`src/rtl/fetch_queue.sv`:
```
// Sequential instruction fetch with a circular prefetch queue, branch redirect and halt detection.
// Optional FETCH_BYPASS_EN: an empty queue forwards the freshly fetched word straight to decode.
module fetch_queue #(
    parameter int                ADDR_W   = 32,
    parameter int                INST_W   = 32,
    parameter int                IMEM_AW  = 12,
    parameter int                QDEPTH   = 4,
    parameter logic [ADDR_W-1:0] RESET_PC = '0,
    parameter logic [3:0]        HALT_OPC = 4'hF
) (
    input  logic               clk,
    input  logic               reset_n,
    output logic [IMEM_AW-1:0] imem_addr,
    input  logic [INST_W-1:0]  imem_rdata,
    input  logic               redir_valid,
    input  logic [ADDR_W-1:0]  redir_addr,
    output logic               out_valid,
    input  logic               out_ready,
    output logic [INST_W-1:0]  out_inst,
    output logic [ADDR_W-1:0]  out_pc,
    output logic               over,
    output logic               done
);
    localparam int PW = $clog2(QDEPTH);
    localparam int CW = PW + 1;

    logic [ADDR_W-1:0] pc;
    logic [PW-1:0]     rd_ptr;
    logic [PW-1:0]     wr_ptr;
    logic [CW-1:0]     count;
    logic [CW-1:0]     count_next;

    logic [INST_W-1:0] inst_q [QDEPTH];
    logic [ADDR_W-1:0] pc_q   [QDEPTH];

    logic halt_word;
    logic q_pop;
    logic can_fetch;
    logic fetch;
    logic bypass;
    logic push;
    logic unused_bits;

    assign unused_bits = ^redir_addr[1:0];

    assign imem_addr = pc[IMEM_AW+1:2];
    assign halt_word = imem_rdata[INST_W-1 -: 4] == HALT_OPC;
    assign q_pop     = (count != '0) && out_ready;
    assign can_fetch = !over && ((count < CW'(QDEPTH)) || q_pop);
    assign fetch     = can_fetch && !halt_word;

`ifdef FETCH_BYPASS_EN
    assign bypass = (count == '0) && fetch && !redir_valid;
`else
    assign bypass = 1'b0;
`endif

    // A bypassed word that decode takes immediately never occupies a queue slot.
    assign push = fetch && !(bypass && out_ready);

    assign out_valid = (count != '0) || bypass;
    assign out_inst  = bypass ? imem_rdata : inst_q[rd_ptr];
    assign out_pc    = bypass ? pc : pc_q[rd_ptr];
    assign done      = over && (count == '0);

    always_comb begin
        count_next = count;
        case ({push, q_pop})
            2'b10:   count_next = count + CW'(1);
            2'b01:   count_next = count - CW'(1);
            default: count_next = count;
        endcase
    end

    always_ff @(posedge clk or negedge reset_n) begin
        if (!reset_n) begin
            pc     <= RESET_PC;
            rd_ptr <= '0;
            wr_ptr <= '0;
            count  <= '0;
            over   <= 1'b0;
        end else if (redir_valid) begin
            pc     <= {redir_addr[ADDR_W-1:2], 2'b00};
            rd_ptr <= '0;
            wr_ptr <= '0;
            count  <= '0;
            over   <= 1'b0;
        end else begin
            if (can_fetch && halt_word) begin
                over <= 1'b1;
            end
            if (fetch) begin
                pc <= pc + ADDR_W'(4);
            end
            if (push) begin
                wr_ptr <= wr_ptr + PW'(1);
            end
            if (q_pop) begin
                rd_ptr <= rd_ptr + PW'(1);
            end
            count <= count_next;
        end
    end

    // Storage is deliberately not reset; count alone decides what is valid.
    always_ff @(posedge clk) begin
        if (push && !redir_valid) begin
            inst_q[wr_ptr] <= imem_rdata;
            pc_q[wr_ptr]   <= pc;
        end
    end
endmodule

```
`config.mk`:
```
export PLATFORM = asap7
export DESIGN_NAME = fetch_queue
export DESIGN_NICKNAME = d
export VERILOG_FILES = /design/src/rtl/fetch_queue.sv
export SDC_FILE = /design/constraint.sdc
export NUM_CORES = 1
export LEC_CHECK = 0
export BUFFER_PORTS_ARGS = -buffer_cell BUFx2_ASAP7_75t_R
export CORE_UTILIZATION = 53
export CORNER = BC
export DETAILED_ROUTE_END_ITERATION = 10
export GPL_ROUTABILITY_DRIVEN = 0
export PLACE_DENSITY = 0.7
export REMOVE_ABC_BUFFERS = 1
export SETUP_SLACK_MARGIN = 40.0
export SYNTH_ARGS = -nofsm -noshare
export SYNTH_HDL_FRONTEND = slang
export SYNTH_SLANG_ARGS = --single-unit
```
`constraint.sdc`:
```
# times in ps, capacitances in fF
create_clock -name clk -period 340 [get_ports clk]
set_input_delay 85 -clock clk [delete_from_list [all_inputs] [get_ports clk]]
set_output_delay 85 -clock clk [all_outputs]
set_load 2 [all_outputs]
```
==> results of run 1 <==
-- what timing repair did --
item / CTS / global route
pin swaps: 0 / 12
hold endpoints to repair: 0 / 0
cloned: 3 / 3
gates resized for setup: 43 / 18
setup buffers: 4 / 2
hold buffers: 0 / 0
endpoints found under the setup margin: 62 / 62
-- kinds of logic after synthesis --
logic type / Yosys count / share of synthesized area (%)
fa+ha+maj: 1 / 0.100
buf+inv: 275 / 8.11
other cells: 2 / 0.0430
compound gates: 510 / 26.7
xor+xnor: 6 / 0.473
flops: 286 / 42.6
simple gates: 493 / 21.9
-- worst paths after layout --
check                              start           end  slack, ps  cells past startpoint
max in group asynchronous        reset_n         pc[9]        274                      1
max                            rd_ptr[0]  out_inst[24]         10                      6
min reg2reg                   pc_q[1][6]    pc_q[1][6]         44                      2
max reg2reg                        pc[2]        pc[28]         60                      5
min in group asynchronous        reset_n        pc[31]         39                      1
min                        redir_addr[2]         pc[2]         26                      2
-- synthesized netlist by cell type (2+ instances only) --
| library cell | count | area share (%) |
|---|---|---|
| BUFx3 | 11 | 0.47 |
| NOR3x1 | 7 | 0.55 |
| AND4x1 | 2 | 0.10 |
| OA221x2 | 2 | 0.23 |
| BUFx2 | 130 | 4.7 |
| AO22x1 | 9 | 0.58 |
| INVx1 | 132 | 2.8 |
| OR3x1 | 16 | 0.69 |
| NAND2x1 | 178 | 7.7 |
| OR2x2 | 55 | 2.4 |
| AND3x1 | 11 | 0.47 |
| AOI21x1 | 59 | 3.4 |
| OA21x2 | 135 | 6.8 |
| AO31x2 | 6 | 0.69 |
| OAI21x1 | 40 | 2.3 |
| AOI221x1 | 5 | 0.50 |
| OA211x2 | 69 | 4.0 |
| AND2x2 | 135 | 5.8 |
| NOR2x1 | 47 | 2.0 |
| AOI22x1 | 2 | 0.14 |
| OA31x2 | 3 | 0.32 |
| BUFx6f | 2 | 0.14 |
| XNOR2x2 | 6 | 0.47 |
| DFFHQNx1 | 248 | 36 |
| OR5x1 | 15 | 0.86 |
| OR4x1 | 24 | 1.2 |
| DFFASRHQNx1 | 38 | 7.1 |
| AO21x1 | 177 | 7.6 |
-- metrics by stage --
stage	area, um^2	hold slack (ps)
after detailed placement	213	43.7
after CTS	224	21.9
after global placement	213	43.8
after floorplan	194	43.0
final	225	26.1
after global routing	225	21.5
-- routing by layer --
metal  GRT usage, %  vias to the layer above  wire [um]
M5             2.32                        2        127
M7                0                        -          0
M3             21.0                      774       1970
M6                0                        0          0
M1                -                     5420          -
M2             26.9                     7655       1710
M4             2.96                      132        469
-- area by class of cell --
class                      instances  share of cell area (%)
sequential                       286                    38.5
inverter                         132                    2.59
multi-input combinational       1010                    44.6
clock inverter                     2                  0.0388
tap                              144                    1.86
clock buffer                      59                    3.58
tie                               40                   0.776
timing repair buffer             191                    8.05
-- worst reg2reg max path: stages, from the launching register on --
cell	delay [ps]
DFFASRHQNx1	61
OR5x1	55
OR4x1	77
BUFx3	42
NOR3x1	12
OA221x2	18
-- flip-flops by register name, summed over array words and instances, names as in the netlist --
register / count
inst_q: 128
pc_q: 120
pc: 30
count: 3
rd_ptr: 2
wr_ptr: 2
over: 1
-- power by group through the flow --
stage                     Sequential (mW)  Clock [mW]  Combinational [mW]
after global placement               2.68           0                2.51
after detailed placement             2.69           0                2.53
final                                2.65        1.02                2.65
after CTS                            2.65        1.03                2.62
after floorplan                      2.74           0                2.15
after global routing                 2.68        1.07                2.78
==> impl_metrics.toml, run 1 <==
[run_status]
status = "completed"

[critical_path]
cp.required_ps = 255
worstPathMaxFanout = 26
cp_top_family = "buffers and inverters"
cp-start-kind = "flop"
cpMaxStageDelayCell = "DFFASRHQNx1"
crit_chain = "BUFx6f > BUFx16f > NAND2x2 > OA211x2 > AO21x1 > BUFx2"
critPathMaxStageDelay_ps = 45
critPathBufInv = 3
worstPathArrival_ps = 245
crit_path_end_kind = "primary output"
crit_type = "reg2out"

[yosys]
ys.warnings.count = 1
synth_seq_cells = 286
syn_avg_cell_area_um2 = 0.129
netlist-cell-type-count = 37
synth_area_um2 = 203
yosysSeqAreaShare_pct = 42.6
synthCells = 1573
synth_ff_type = "DFFHQNx1"
synthArstFlopShare_pct = 13.3

[floorplan]
die_area_um2 = 466
die_y_um = 21.6
ios = 147
initial_core_util_pct = 53.5
coreArea_um2 = 380
die-width_um = 21.6
row_count = 72

[final_layout]
syn2layout_area_growth_pct = 10.8
final_core_util_pct = 59.3
antennaDiodeCount = 0
multi_input_area_um2 = 101
final_common_cell = "DFFHQNx1"
stdcell_count = 1864
n_fill_cell = 1999
layout_common_cells = "DFFHQNx1, AO21x1, NAND2x1"
final_nets = 1765
layout.area.seq_um2 = 86.7
drive_gt1_share_pct = 39.4

[timing]
rsz0062_at_grt = "true"
setup-tns-final_ps = 0
skew_ps = 4.97
max_slew_margin_pct = 58.6
post-route-period-util_pct = 97.0
finalCriticalPeriod_ps = 330
final-hold-violation-count = 0
tightest_slew_ps = 132
setup_ws_ps = 10.3
max_freq_ghz = 3.03
slew_viol_final = 0
setup_viol = 0

[pwr]
power_density_nw_per_um2 = 28100
clockPowerShare_pct = 16.1
total_power_mw = 6.32
p_int_mw = 4.33
seq_power_share_pct = 42.0
irDropWorstVdd_mv = 6.84
comb_power_share_pct = 41.9
power.leakage_nw = 141
switching_share_pct = 31.6
power.switching_mw = 2.00

[global_route]
grt_max_degree = 111
gr-total-overflow = 0
gr-usage-all-layers_pct = 10.9
grt_pass1_wl_um = 6520
grt_pass1_vias = 12629

[drt]
dr.pass1.iters = 4
route.detailed.drc = 0
vias_per_cell = 7.50
ant_nets = 0
vias = 13983
routed_wl_um = 4280
wire_per_inst_um = 2.30
drt_iter0_markers = 225

[clocking]
h-tree-depth = 2
root_buffer = "BUFx4"
cts_tree = "done"
clkLatencyLatePin_ps = 71
clock_path_buffers = 3
cts_sinks = 286
path_clk_slew_ps = 12
cts_made_buffers = 35

[placed_design]
port_buffers = 142
post-dp-hpwl_um = 2600
dp.cells = 1791
pre_cts_ws_ps = 34.8

[flow_run]
maxCapViolations = 0

[min_path]
hold_class = "in2reg"
Note: power is estimated with default switching activity, not from simulation.
==> run 2, diff against run 1 <==
- BUFFER_PORTS_ARGS: -buffer_cell BUFx2_ASAP7_75t_R -> -buffer_cell BUFx4_ASAP7_75t_R
- CAP_MARGIN: unset -> 20
- CORE_UTILIZATION: 53 -> 60
- PLACE_DENSITY: 0.7 -> 0.78
==> run 2 against run 1 <==
Die area fell by 11%; register-to-register slack improved by 7 ps; combinational power grew 9.4%; fmax up 1.1%; design area increased by 3.4%; sequential cell count unchanged; non-clock buffer count grew 17; sequential power is essentially flat; clock power grew 4%; clock skew shrank 0.30 ps; count of clock-buffer cells in the layout increased by 2; largest power group is now combinational logic.
==> impl_metrics.toml, run 2 (same netlist as run 1, synthesis figures left out) <==
[critical_path]
critPathBufInv = 3
worstPathMaxFanout = 24
critPathMaxStageDelay_ps = 42
cp.required_ps = 255
crit_path_end_kind = "primary output"
cpMaxStageDelayCell = "DFFASRHQNx1"
reg2reg_depth = 5
rrSetupSlack_ps = 67
r2r-start = "pc[2]"
cp-start-kind = "flop"
worstPathArrival_ps = 241
crit_chain = "BUFx6f > BUFx24 > NAND2x1 > OA211x2 > AO21x1 > BUFx4"
cp_top_family = "buffers and inverters"
crit_type = "reg2out"
r2r-end = "pc[22]"

[clocking]
clock_path_buffers = 3
cts_sinks = 286
cts_tree = "done"
cts_made_buffers = 35
clkLatencyLatePin_ps = 69
root_buffer = "BUFx4"
path_clk_slew_ps = 12
ctsHoldBuffers = 0
h-tree-depth = 2

[global_route]
m3_usage_pct = 24.5
grt_pass1_wl_um = 6580
grt_util_m4_pct = 3.17
grt_pass1_vias = 13131
gr-total-overflow = 0
gr-usage-all-layers_pct = 12.2
top_usage_layer = "M2"
grt_max_degree = 64
m2_usage_pct = 29.5

[final_layout]
fin_area_um2 = 233
drive_gt1_share_pct = 39.9
final_common_cell = "DFFHQNx1"
stdcell_count = 1872
largest_reg_flops = 128
regMostFlops = "inst_q"
syn2layout_area_growth_pct = 14.6
antennaDiodeCount = 0
layout_common_cells = "DFFHQNx1, AO21x1, NAND2x1"
final_nets = 1782
reg_top3 = "inst_q (128), pc_q (120), pc (30)"
n_fill_cell = 1722

[placed_design]
post-dp-hpwl_um = 2470
port_buffers = 142
pre_cts_ws_ps = 32.1
dp.cells = 1782
placed_cell_area_um2 = 217

[floorplan]
ios = 147
initial_core_util_pct = 61.2
die-width_um = 20.4
coreArea_um2 = 332
die_area_um2 = 417
die_y_um = 20.4
row_count = 67

[drt]
drt_iter0_markers = 259
routed_wl_um = 4190
vias_per_cell = 7.59
route.detailed.drc = 0
wire_per_inst_um = 2.24
ant_nets = 0
dr.pass1.iters = 6
vias = 14206

[pwr]
seq_power_share_pct = 40.2
clockPowerShare_pct = 16.0
power.switching_mw = 2.05
irDropWorstVdd_mv = 6.17
comb_power_share_pct = 43.8
power.leakage_nw = 150
p_int_mw = 4.57
switching_share_pct = 31.0
power_density_nw_per_um2 = 28400

[timing]
max_slew_margin_pct = 63.1
tightest_slew_ps = 118
setup_viol = 0
finalCriticalPeriod_ps = 326
rsz0062_at_grt = "true"
post-route-period-util_pct = 96.0
final-hold-violation-count = 0
max_freq_ghz = 3.07
setup_ws_ps = 13.8
slew_viol_final = 0
skew_ps = 4.67

[flow_run]
maxCapViolations = 0

[run_status]
status = "completed"

[min_path]
hold_class = "in2async"
==> run 2: cell types whose count changed in the layout (fill, tap and decap cells not counted), moves of 2 or more <==
cell / delta
BUFx2: -132
BUFx4: +104
NAND2x1: +2
BUFx4f: +47
NAND2x2: -2
BUFx6f: +3
BUFx8: +2
BUFx3: -10
BUFx12f: +7
==> run 2: power by group through the flow <==
stage,Combinational [mW],Clock (mW),Sequential (mW)
5_1_grt,3.02,1.10,2.69
4_1_cts,2.90,1.06,2.65
3_3_place_gp,2.65,0,2.68
3_5_place_dp,2.67,0,2.69
6_report,2.90,1.06,2.66
2_1_floorplan,2.15,0,2.74
==> run 2: how the worst max path moves through the flow <==
stage | from | endpoint | slack [ps] | cells past startpoint
after floorplan | rd_ptr[0] | out_pc[10] | -664 | 3
after detailed placement | imem_rdata[31] | count[2] | 32 | 7
after global routing | rd_ptr[0] | out_pc[17] | 6 | 7
after global placement | imem_rdata[31] | count[2] | 34 | 7
final | rd_ptr[0] | out_inst[0] | 14 | 6
after CTS | rd_ptr[0] | out_inst[25] | 15 | 7
==> run 2: area by class of cell <==
type / instances / area [um^2] / share of cell area, %
multi-input combinational: 1010 / 100 / 43.1
sequential: 286 / 86.7 / 37.2
timing repair buffer: 208 / 25.6 / 11.0
clock buffer: 61 / 8.50 / 3.65
inverter: 132 / 5.83 / 2.50
tap: 134 / 3.91 / 1.68
tie: 40 / 1.75 / 0.751
clock inverter: 1 / 0.321 / 0.138
==> run 2: what timing repair did <==
| action | CTS | global route |
|---|---|---|
| pin swaps | 4 | 8 |
| setup endpoints to repair | 62 | 62 |
| hold endpoints to repair | 0 | 0 |
| cloned | 17 | 0 |
| setup buffers | 11 | 0 |
| resized for setup | 92 | 11 |
==> run 2: routing by layer <==
layer | up-vias | routed length [um] | part of all wire [%]
M7 | - | 0 | 0
M6 | 0 | 0 | 0
M5 | 2 | 99 | 2.4
M4 | 120 | 548 | 13
M3 | 924 | 1980 | 47
M2 | 7705 | 1550 | 37
M1 | 5455 | - | -
==> run 2: through the flow <==
| stage | total power [mW] | hold slack, ps | setup TNS, ps | util (%) |
|---|---|---|---|---|
| 3_3_place_gp | 5.33 | 43.8 | 0 | 65.4 |
| 2_1_floorplan | 4.90 | 43.0 | -51748 | - |
| 5_1_grt | 6.81 | 20.4 | 0 | 70.2 |
| 4_1_cts | 6.62 | 25.2 | 0 | 70.1 |
| 6_report | 6.61 | 23.2 | 0 | 70.2 |
| 3_5_place_dp | 5.36 | 43.7 | 0 | 65.4 |
==> run 3, diff against run 2 <==
- ABC_AREA: unset -> 1
==> run 3 against run 2 <==
Worst hold slack gained 4.2 ps; largest power group unchanged; sequential cell count is the same; setup slack lost 3.3 ps.
==> impl_metrics.toml, run 3 <==
[run_status]
status = "completed"

[critical_path]
cpMaxStageDelayCell = "DFFASRHQNx1"
critPathBufInv = 3
critPathMaxStageDelay_ps = 42
cp_top_family = "buffers and inverters"
cp-startpoint = "rd_ptr[0]"
rrSetupSlack_ps = 61
cpMostUsedCell = "AO21x1"
crit_path_end_kind = "primary output"
reg2reg_depth = 10
cp.depth = 6
worstPathArrival_ps = 245
cp-start-kind = "flop"
worstPathMaxFanout = 62
r2r-end = "pc_q[0][19]"
r2r-start = "count[2]"
cp.required_ps = 255
crit_path_end = "out_inst[31]"
crit_chain = "BUFx6f > BUFx16f > AO21x1 > AO21x1 > NAND2x1 > BUFx4"
crit_type = "reg2out"

[placed_design]
post-dp-hpwl_um = 2830
port_buffers = 142
placed_cell_area_um2 = 233

[drt]
routed_wl_um = 4830
ant_nets = 0
route.detailed.drc = 0
vias = 15555
vias_per_cell = 7.45
drt_iter0_markers = 228
dr.pass1.iters = 3
wire_per_inst_um = 2.31

[final_layout]
fin_area_um2 = 248
drive_gt1_share_pct = 18.8
antennaDiodeCount = 0
final_nets = 1992
reg_top3 = "inst_q (128), pc_q (120), pc (30)"
final_common_cell = "NOR2x1"
final_core_util_pct = 68.7
regMostFlops = "inst_q"
largest_reg_flops = 128
layout_common_cells = "NOR2x1, AO21x1, DFFHQNx1"
syn2layout_area_growth_pct = 13.1

[yosys]
synth_seq_cells = 286
synth_ff_type = "DFFHQNx1"
yosysMostFrequentCell = "NOR2x1"
yosysSeqAreaShare_pct = 39.6
synthCells = 1787
syn_avg_cell_area_um2 = 0.123
synthArstFlopShare_pct = 13.3
synth.top_cells.by_count = "NOR2x1, AO21x1, DFFHQNx1"
synth_top_area_cell = "DFFHQNx1"
synth_area_um2 = 219
synth_top_cells_by_area = "DFFHQNx1, NOR2x1, AO21x1"
ys.warnings.count = 1
yosys.area.top_type_share_pct = 33.0
netlist-cell-type-count = 27

[pwr]
power.leakage_nw = 141
comb_power_share_pct = 47.6
irDropWorstVdd_mv = 8.11
seq_power_share_pct = 37.7
power_density_nw_per_um2 = 29400
clockPowerShare_pct = 14.7
power.switching_mw = 2.65
p_int_mw = 4.61
switching_share_pct = 36.5

[clocking]
cts_sinks = 286
path_clk_slew_ps = 13
cts_made_buffers = 35
root_buffer = "BUFx4"
clock_path_buffers = 3
h-tree-depth = 2
cts_tree = "done"
clkLatencyLatePin_ps = 70

[timing]
rsz0062_at_grt = "true"
setup_viol = 0
skew_ps = 5.02
post-route-period-util_pct = 96.9
max_slew_margin_pct = 54.1
final-hold-violation-count = 0
max_freq_ghz = 3.03
tightest_slew_ps = 147
slew_viol_final = 0
finalCriticalPeriod_ps = 330

[global_route]
gr-usage-all-layers_pct = 12.9
grt_max_degree = 64
grt_pass1_vias = 14473
grt_pass1_wl_um = 7510
gr-total-overflow = 0

[flow_run]
maxCapViolations = 0

[floorplan]
die_area_um2 = 445
coreArea_um2 = 360
die_y_um = 21.1
row_count = 70
die-width_um = 21.1
initial_core_util_pct = 60.8
ios = 147

[min_path]
hold_class = "in2async"
run 3: how the worst min path moves through the flow:
| stage | from | slack, ps | endpoint | cells past startpoint |
|---|---|---|---|---|
| floorplan | inst_q[0][12] | 35 | inst_q[0][12] | 1 |
| global placement | inst_q[0][27] | 36 | inst_q[0][27] | 1 |
| detailed placement | inst_q[0][21] | 36 | inst_q[0][21] | 1 |
| CTS | reset_n | 24 | count[1] | 1 |
| global route | reset_n | 24 | over | 1 |
| finish | reset_n | 27 | count[0] | 1 |
run 3: logic make-up after synthesis:
kind of cell / synth area share [%]
AOI/OAI and AO/OA: 29.4
and+or+nand+nor: 21.4
buffers and inverters: 8.48
DFF: 39.6
xor gates and xnor gates: 1.03
other: 0.0400
adders and majority gates: 0.0932
run 3: layer usage:
| layer | share of wire (%) | global-route usage [%] | vias to the layer above | wire length [um] |
|---|---|---|---|---|
| M7 | 0 | 0 | - | 0 |
| M6 | 0.021 | 0 | 0 | 1 |
| M5 | 2.3 | 2.21 | 2 | 112 |
| M4 | 13 | 2.86 | 131 | 642 |
| M3 | 48 | 26.2 | 1050 | 2340 |
| M2 | 36 | 31.4 | 8418 | 1740 |
| M1 | - | - | 5954 | - |
run 3: layout make-up:
cell class | instances | area [um^2]
clock inverters | 2 | 0.117
clock buffers | 60 | 8.49
repair buffers | 199 | 23.9
tie cells | 40 | 1.75
inverters | 187 | 8.51
repair inverters | 3 | 0.219
well taps | 140 | 4.08
flip-flops and latches | 286 | 86.7
multi-input cells | 1171 | 114
fillers | 1939 | 113
run 3: what timing repair did:
action | 4_1_cts | 5_1_grt
resized for setup | 47 | 20
endpoints found under the hold margin | 0 | 0
pin swaps | 0 | 8
endpoints found under the setup margin | 62 | 62
hold buffers | 0 | 0
gates cloned | 14 | 4
setup buffers | 6 | 1
run 3: stage by stage:
step	TNS (ps)	total power [mW]	worst slack, ps	instances	hold WS [ps]
6_report	0	7.27	10.4	2088	27.5
5_1_grt	0	7.50	4.55	2088	24.3
4_1_cts	0	7.26	17.3	2083	24.1
3_5_place_dp	0	6.08	24.9	2001	36.1
3_3_place_gp	0	6.04	24.4	2001	35.8
2_1_floorplan	-138643	5.39	-711	1684	35.1
run 3: power by group through the flow:
| stage | clock network (mW) | logic (mW) | registers (mW) |
|---|---|---|---|
| floorplan | 0 | 2.55 | 2.84 |
| global route | 1.11 | 3.61 | 2.78 |
| detailed placement | 0 | 3.29 | 2.78 |
| global placement | 0 | 3.26 | 2.77 |
| CTS | 1.07 | 3.45 | 2.74 |
| finish | 1.07 | 3.46 | 2.74 |
